===== src/rtl/shift_seq_pkg.sv =====
// Shared encodings for the shift sequencer: shift modes and FSM states.
package shift_seq_pkg;

  localparam logic [1:0] MODE_SHL  = 2'b00;
  localparam logic [1:0] MODE_SHR  = 2'b01;
  localparam logic [1:0] MODE_ROTL = 2'b10;
  localparam logic [1:0] MODE_ROTR = 2'b11;

  localparam logic [1:0] ST_IDLE = 2'd0;
  localparam logic [1:0] ST_RUN  = 2'd1;
  localparam logic [1:0] ST_DONE = 2'd2;

  // Right-moving modes (SHR, ROTR) shift bit 0 out first.
  function automatic logic mode_is_right(input logic [1:0] m);
    return m[0];
  endfunction

endpackage


===== src/rtl/shift_seq_core.sv =====
// WIDTH-bit pattern register with load / one-step shift / hold.
// fill is only used by the zero-fill modes; rotates recirculate the outgoing bit.
module shift_seq_core
  import shift_seq_pkg::*;
#(
  parameter int               WIDTH     = 10,
  parameter logic [WIDTH-1:0] RESET_VAL = '0
) (
  input  logic             clk,
  input  logic             rst,
  input  logic             load_en,
  input  logic [WIDTH-1:0] load_data,
  input  logic             shift_en,
  input  logic [1:0]       mode,
  input  logic             fill,
  output logic [WIDTH-1:0] seq
);

  logic [WIDTH-1:0] shifted;

  // Next value after one shift step in the selected mode.
  always_comb begin
    shifted = seq;
    case (mode)
      MODE_SHL:  shifted = {seq[WIDTH-2:0], fill};
      MODE_SHR:  shifted = {fill, seq[WIDTH-1:1]};
      MODE_ROTL: shifted = {seq[WIDTH-2:0], seq[WIDTH-1]};
      MODE_ROTR: shifted = {seq[0], seq[WIDTH-1:1]};
    endcase
  end

  // Pattern register; the controller never requests load and shift together.
  always_ff @(posedge clk or posedge rst) begin
    if (rst)
      seq <= RESET_VAL;
    else if (load_en)
      seq <= load_data;
    else if (shift_en)
      seq <= shifted;
  end

endmodule


===== src/rtl/shift_sequencer.sv =====
// Loadable shift/rotate register with a run controller.
// Optional feature: define SHIFT_SEQ_SERIAL_IN_EN to add a serial_in port that
// feeds the fill bit of the zero-fill modes.
// The register output is named seq because "sequence" is a reserved word.
//
//  state   | meaning
//  --------+-----------------------------------------------------------
//  ST_IDLE | after reset; accepts load and start
//  ST_RUN  | one shift per unpaused clock until NUM_SHIFTS are done
//  ST_DONE | run complete; holds result, accepts load and start again
module shift_sequencer
  import shift_seq_pkg::*;
#(
  parameter int               WIDTH      = 10,
  parameter int               NUM_SHIFTS = WIDTH,
  parameter logic [WIDTH-1:0] RESET_VAL  = '0,
  parameter int               CNT_W      = $clog2(NUM_SHIFTS + 1)
) (
  input  logic             clk,
  input  logic             rst,
  input  logic             load,
  input  logic [WIDTH-1:0] load_data,
  input  logic             start,
  input  logic             pause,
  input  logic [1:0]       mode,
`ifdef SHIFT_SEQ_SERIAL_IN_EN
  input  logic             serial_in,
`endif
  output logic [WIDTH-1:0] seq,
  output logic             serial_out,
  output logic             busy,
  output logic             done,
  output logic [CNT_W-1:0] shift_cnt
);

  logic [1:0] state;
  logic [1:0] mode_q;
  logic       accepting;
  logic       do_load;
  logic       do_start;
  logic       do_shift;
  logic       last_shift;
  logic       fill;

  // Any non-RUN state (including an unreachable encoding) behaves like IDLE.
  assign accepting  = (state != ST_RUN);
  assign do_load    = accepting && load;
  assign do_start   = accepting && start;
  assign do_shift   = !accepting && !pause;
  assign last_shift = do_shift && (shift_cnt == CNT_W'(NUM_SHIFTS - 1));

`ifdef SHIFT_SEQ_SERIAL_IN_EN
  assign fill = serial_in;
`else
  assign fill = 1'b0;
`endif

  assign serial_out = mode_is_right(mode_q) ? seq[0] : seq[WIDTH-1];

  shift_seq_core #(
    .WIDTH     (WIDTH),
    .RESET_VAL (RESET_VAL)
  ) u_core (
    .clk       (clk),
    .rst       (rst),
    .load_en   (do_load),
    .load_data (load_data),
    .shift_en  (do_shift),
    .mode      (mode_q),
    .fill      (fill),
    .seq       (seq)
  );

  // Run controller: start from IDLE/DONE, finish on the final unpaused shift.
  always_ff @(posedge clk or posedge rst) begin
    if (rst) begin
      state  <= ST_IDLE;
      mode_q <= MODE_SHL;
      busy   <= 1'b0;
      done   <= 1'b0;
    end else begin
      case (state)
        ST_RUN: begin
          if (last_shift) begin
            state <= ST_DONE;
            busy  <= 1'b0;
            done  <= 1'b1;
          end
        end
        default: begin
          if (start) begin
            state  <= ST_RUN;
            mode_q <= mode;
            busy   <= 1'b1;
            done   <= 1'b0;
          end
        end
      endcase
    end
  end

  // Shifts completed in the current or most recent run.
  always_ff @(posedge clk or posedge rst) begin
    if (rst)
      shift_cnt <= '0;
    else if (do_start)
      shift_cnt <= '0;
    else if (do_shift)
      shift_cnt <= shift_cnt + CNT_W'(1);
  end

endmodule


===== config.mk =====
export PLATFORM = asap7
export DESIGN_NAME = shift_sequencer
export DESIGN_NICKNAME = d
export VERILOG_FILES = /design/src/rtl/shift_seq_pkg.sv /design/src/rtl/shift_seq_core.sv /design/src/rtl/shift_sequencer.sv
export SDC_FILE = /design/constraint.sdc
export NUM_CORES = 1
export LEC_CHECK = 0
export ABC_AREA = 1
export BUFFER_PORTS_ARGS = -buffer_cell BUFx2_ASAP7_75t_R
export CAP_MARGIN = 20
export CORE_ASPECT_RATIO = 0.8
export CORE_MARGIN = 2.5
export CORE_UTILIZATION = 54
export CORNER = WC
export CTS_CLUSTER_DIAMETER = 50
export DETAILED_ROUTE_END_ITERATION = 8
export PLACE_DENSITY = 0.81
export SLEW_MARGIN = 5
export SYNTH_ARGS = -nofsm -noshare
export SYNTH_HDL_FRONTEND = slang
export SYNTH_SLANG_ARGS = --single-unit

===== constraint.sdc =====
# times in ps, capacitances in fF
create_clock -name clk -period 455 [get_ports clk]
set_input_delay 0 -clock clk [delete_from_list [all_inputs] [get_ports clk]]
set_output_delay 0 -clock clk [all_outputs]
set_load 0.5 [all_outputs]

==> flow_summary.yaml, run 1 <==
timing:
  slew_headroom_pct: 24.6
  finalSetupViolations: 0
  period_needed_ps: 395
  hold_slack_ps: 9.23
  post-route-period-util_pct: 86.8
  slew_viol_final: 0
  hold_violations: 0
  tns_ps: 0
  max_freq_ghz: 2.53
  tightest_slew_ps: 241
  rsz0062_at_grt: "false"
  fin_skew_ps: 7.04
  final.setup.worst_slack_ps: 60.1
drt:
  m3_length_um: 201
  drc: 0
  drt_first_pass_iters: 3
  via_per_inst: 5.81
  ant_nets: 0
  first_iter_violations: 12
  wl_m2_um: 153
  wl_um: 423
  wire_per_inst_um: 1.60
  vias: 1535
  wl_m4_um: 50
critical_path:
  path_class: "reg -> reg"
  cp_data_arrival_time_ps: 445
  critical_path_required_ps: 505
  start_kind: "flip-flop"
  critPathCaptureType: "flip-flop"
  endpoint: "u_core.seq[0]"
  timing.rr.start: "done"
  crit_path_start: "done"
  r2r_cells: 6
  rr_endpoint: "u_core.seq[0]"
  reg2reg_slack_ps: 60
  crit_fanout: 12
synthesis:
  seq_area_frac_synth_pct: 38.1
  ys_ff_latch: 18
  avgSynthCellArea_um2: 0.128
  synth_area_um2: 17.9
  syn_inst: 140
  ys_warn_count: 1
  synth.distinct_cells: 21
run_status:
  status: "complete, no violations"
final_layout:
  postLayoutCellArea_um2: 24.9
  nets: 246
  final_cell_count_no_fill: 264
  antennaDiodeCount: 0
  final_cell_mix: "BUFx2 (74), NAND2x1 (29), OAI21x1 (21), DFFASRHQNx1 (18), TIEHIx1 (18)"
  drive_above_1_share_pct: 39.0
  final_common_cell: "BUFx2"
  area_delta_synth_final_pct: 39.4
clock_tree:
  h-tree-depth: 1
  clock_sinks: 18
  cts-resized-gates: 0
  cts_tree: "done"
  cts_buffer_depth: 2
  clkTransAtPathRegs_ps: 54
  numCtsBuffers: 3
  insertion_delay_ps: 69
  cts_root_buf: "BUFx2"
hold_path:
  hold_class: "in -> reg"
power_and_ir_drop:
  powerDensity_nw_per_um2: 10200
  ir_drop_uv: 3100
  p_leak_nw: 243
placed_design:
  preCtsSetupSlack_ps: 66.5
  gp_congestion: 0.513
  dp_hpwl_um: 332
  placed_cells: 226
  port_buffers: 33
  place_area_um2: 22.1
die:
  dieArea_um2: 116
  fp-row-count: 18
  die_height_um: 10.1
  start_util_pct: 57.8
  core_area_um2: 31.0
  dieWidth_um: 11.4
  io_pins: 34
grt:
  grt_pass1_vias: 1395
  grt_usage_pct: 4.49
  grt-ovfl-total: 0
  grt_max_degree: 19
  grt_pass1_wl_um: 675
flow_run:
  cap_violations: 0
cell usage after synthesis:
cell         count  area share [%]
AND2x2           2            0.98
AND3x1           7             3.4
AO21x1           7             3.4
AOI21x1         10             6.5
BUFx2            3             1.2
BUFx3            1            0.49
DFFASRHQNx1     18              38
INVx1           14             3.4
INVx2            7             2.3
INVx4            1            0.49
INVx5            1            0.57
NAND2x1         29              14
NAND3x1          3             2.7
NOR2x1          10             4.9
OA21x2           1            0.57
OAI21x1         21              14
OAI22x1          1            0.81
OR2x2            1            0.49
OR4x1            1            0.57
TIEHIx1          1            0.24
XOR2x2           1            0.90
layer usage:
layer	GRT usage (%)	share of wire (%)	up-vias
M3	8.36	48	88
M7	0	0	-
M4	2.71	12	18
M2	9.54	36	827
M5	1.30	4.0	0
M6	0	0	0
M1	-	-	602
cell families (layout without fill, tap and decap cells):
family | after synthesis | in the layout | synth area share [%]
compound gates | 40 | 40 | 25.0
xor+xnor | 1 | 1 | 0.896
buf+inv | 27 | 98 | 8.48
flops | 18 | 18 | 38.1
other cells | 1 | 18 | 0.244
simple gates | 53 | 53 | 27.2
state kept, by name (all words and copies together), names as in the netlist:
register	count
shift_cnt	4
u_core.seq	10
state	1
done	1
mode_q	2
report_power, final:
group | internal [mW] | switching (mW)
Combinational | 0.0713 | 0.0883
Sequential | 0.0595 | 0.0131
Clock | 0.0111 | 0.0121
Total | 0.142 | 0.113
timing repair:
action / CTS / global route
setup endpoints to repair: 0 / 0
hold endpoints to repair: 32 / 0
hold buffers: 34 / 0
setup buffers: 0 / 0
worst min path at each step:
stage | startpoint | to | slack [ps] | cells after the start
3_5_place_dp | start | done | 29 | 2
4_1_cts | start | mode_q[1] | 9 | 4
6_report | load_data[2] | u_core.seq[2] | 9 | 5
2_1_floorplan | start | done | -10 | 1
5_1_grt | load_data[8] | u_core.seq[8] | 7 | 5
3_3_place_gp | start | done | 27 | 2
worst max-delay path, cell delays in order (launching register included):
cell,delay [ps]
DFFASRHQNx1,131
INVx4,21
OAI21x1,25
INVx1,89
NOR2x1,52
OAI21x1,26
BUFx2,31
area by class of cell:
class | count | area [um^2]
multi-input cells | 94 | 9.51
tie cells | 18 | 0.787
clock buffers | 4 | 0.394
fillers | 142 | 6.02
inverters | 23 | 1.21
flip-flops and latches | 18 | 6.82
well taps | 36 | 1.05
repair buffers | 71 | 5.18
metrics by stage:
| stage | utilization, % | power [mW] |
|---|---|---|
| after floorplan | - | 0.190 |
| after global placement | 71.3 | 0.220 |
| after detailed placement | 71.3 | 0.223 |
| after CTS | 80.6 | 0.257 |
| after global routing | 80.6 | 0.268 |
| final | 80.6 | 0.256 |
(Power assumes the default switching activity.)
==> run 2, diff against run 1 <==
--- a/config.mk
+++ b/config.mk
@@ -10,11 +10,12 @@
 export CAP_MARGIN = 20
 export CORE_ASPECT_RATIO = 0.8
 export CORE_MARGIN = 2.5
-export CORE_UTILIZATION = 54
+export CORE_UTILIZATION = 58
 export CORNER = WC
 export CTS_CLUSTER_DIAMETER = 50
 export DETAILED_ROUTE_END_ITERATION = 8
-export PLACE_DENSITY = 0.81
+export PLACE_DENSITY = 0.86
+export SKIP_CTS_REPAIR_TIMING = 1
 export SLEW_MARGIN = 5
 export SYNTH_ARGS = -nofsm -noshare
 export SYNTH_HDL_FRONTEND = slang
==> constraint.sdc (replaced) <==
# times in ps, capacitances in fF
create_clock -name clk -period 470 [get_ports clk]
set_input_delay 0 -clock clk [delete_from_list [all_inputs] [get_ports clk]]
set_output_delay 0 -clock clk [all_outputs]
set_load 0.5 [all_outputs]
==> flow_summary.yaml, run 2 (synthesis results as in run 1) <==
grt:
  grt-ovfl-total: 0
  grt_pass1_wl_um: 624
  grt_usage_pct: 4.34
  grt_max_degree: 19
  grt_pass1_vias: 1302
power_and_ir_drop:
  powerDensity_nw_per_um2: 9870
  power_uw: 241
  ir_drop_uv: 2570
  p_leak_nw: 235
timing:
  final.setup.worst_slack_ps: 68.1
  slew_headroom_pct: 21.8
  slew_viol_final: 0
  tightest_slew_ps: 250
  rsz0062_at_grt: "false"
  fin_skew_ps: 6.71
  max_freq_ghz: 2.49
  post-route-period-util_pct: 85.5
  hold_violations: 0
  finalSetupViolations: 0
  period_needed_ps: 402
  tns_ps: 0
drt:
  wl_um: 441
  drt_first_pass_iters: 2
  wire_per_inst_um: 1.72
  first_iter_violations: 27
  ant_nets: 0
  via_per_inst: 5.92
  vias: 1516
  drc: 0
final_layout:
  regMostFlops: "u_core.seq"
  fill_cells: 132
  postLayoutCellArea_um2: 24.5
  utilization_pct: 86.5
  final_common_cell: "BUFx2"
  top_regs: "u_core.seq x10, shift_cnt x4, mode_q x2"
  area_delta_synth_final_pct: 36.7
  drive_above_1_share_pct: 37.4
  antennaDiodeCount: 0
  nets: 240
  largest_register_ffs: 10
  final_cell_mix: "BUFx2 (68), NAND2x1 (29), OAI21x1 (21), DFFASRHQNx1 (18), TIEHIx1 (18)"
run_status:
  status: "complete, no violations"
clock_tree:
  numCtsBuffers: 3
  clock_sinks: 18
  clkTransAtPathRegs_ps: 51
  h-tree-depth: 1
  cts_root_buf: "BUFx2"
  cts_tree: "done"
  insertion_delay_ps: 68
  cts_buffer_depth: 2
die:
  core_area_um2: 28.3
  io_pins: 34
  fp-row-count: 17
  start_util_pct: 63.3
  dieArea_um2: 112
  dieWidth_um: 11.2
  die_height_um: 9.97
critical_path:
  start_kind: "flip-flop"
  critPathCaptureType: "flip-flop"
  critical_path_required_ps: 518
  crit_fanout: 8
  cp_data_arrival_time_ps: 450
  path_class: "reg -> reg"
placed_design:
  port_buffers: 33
  dp_hpwl_um: 330
  gp_congestion: 0.501
  preCtsSetupSlack_ps: 81.6
  place_area_um2: 21.9
hold_path:
  hold_class: "in -> reg"
flow_run:
  cap_violations: 0
## run 2: cell types whose count changed in the layout (fill, tap and decap cells not counted), sizes merged
| cell | before | now |
|---|---|---|
| BUF | 75 | 69 |
## run 2: area by class of cell
type | count | area (um^2) | share of cell area [%]
Timing Repair Buffer | 65 | 4.74 | 19.4
Multi-Input combinational cell | 94 | 9.51 | 38.9
Tap cell | 34 | 0.991 | 4.05
Sequential cell | 18 | 6.82 | 27.9
Inverter | 23 | 1.21 | 4.95
Tie cell | 18 | 0.787 | 3.22
Clock buffer | 4 | 0.394 | 1.61
## run 2: stage by stage
step	cells	hold WS, ps
floorplan	157	-10.4
global placement	223	27.1
detailed placement	223	28.5
CTS	227	-56.1
global route	256	4.37
finish	256	5.30
## run 2: path summary, 6_finish.rpt
kind	depth (start not counted)	endpoint	startpoint	slack, ps
max	6	u_core.seq[9]	done	68
min	4	u_core.seq[0]	pause	5
max reg2reg	6	u_core.seq[9]	done	68
min reg2reg	1	shift_cnt[1]	shift_cnt[1]	101
max in group asynchronous	3	u_core.seq[5]	rst	400
min in group asynchronous	3	shift_cnt[1]	rst	15
## run 2: metal layers
metal | track usage, % | wire [um]
M5 | 1.62 | 23
M4 | 2.82 | 59
M3 | 7.87 | 215
M6 | 0 | 0
M2 | 9.06 | 143
M7 | 0 | 0
## run 2: where the power goes
| part | switching (mW) | internal (mW) | leakage (nW) |
|---|---|---|---|
| sequential | 0.0129 | 0.0576 | 42.4 |
| clock | 0.0112 | 0.0107 | 6.13 |
| combinational | 0.0848 | 0.0639 | 187 |
| total | 0.109 | 0.132 | 235 |
## run 2: worst max-delay path: stages, from the launching register on
cell and delay, ps:
DFFASRHQNx1 129, NAND2x1 66, OAI21x1 79, INVx5 39
NAND2x1 23, OAI21x1 14, BUFx2 29
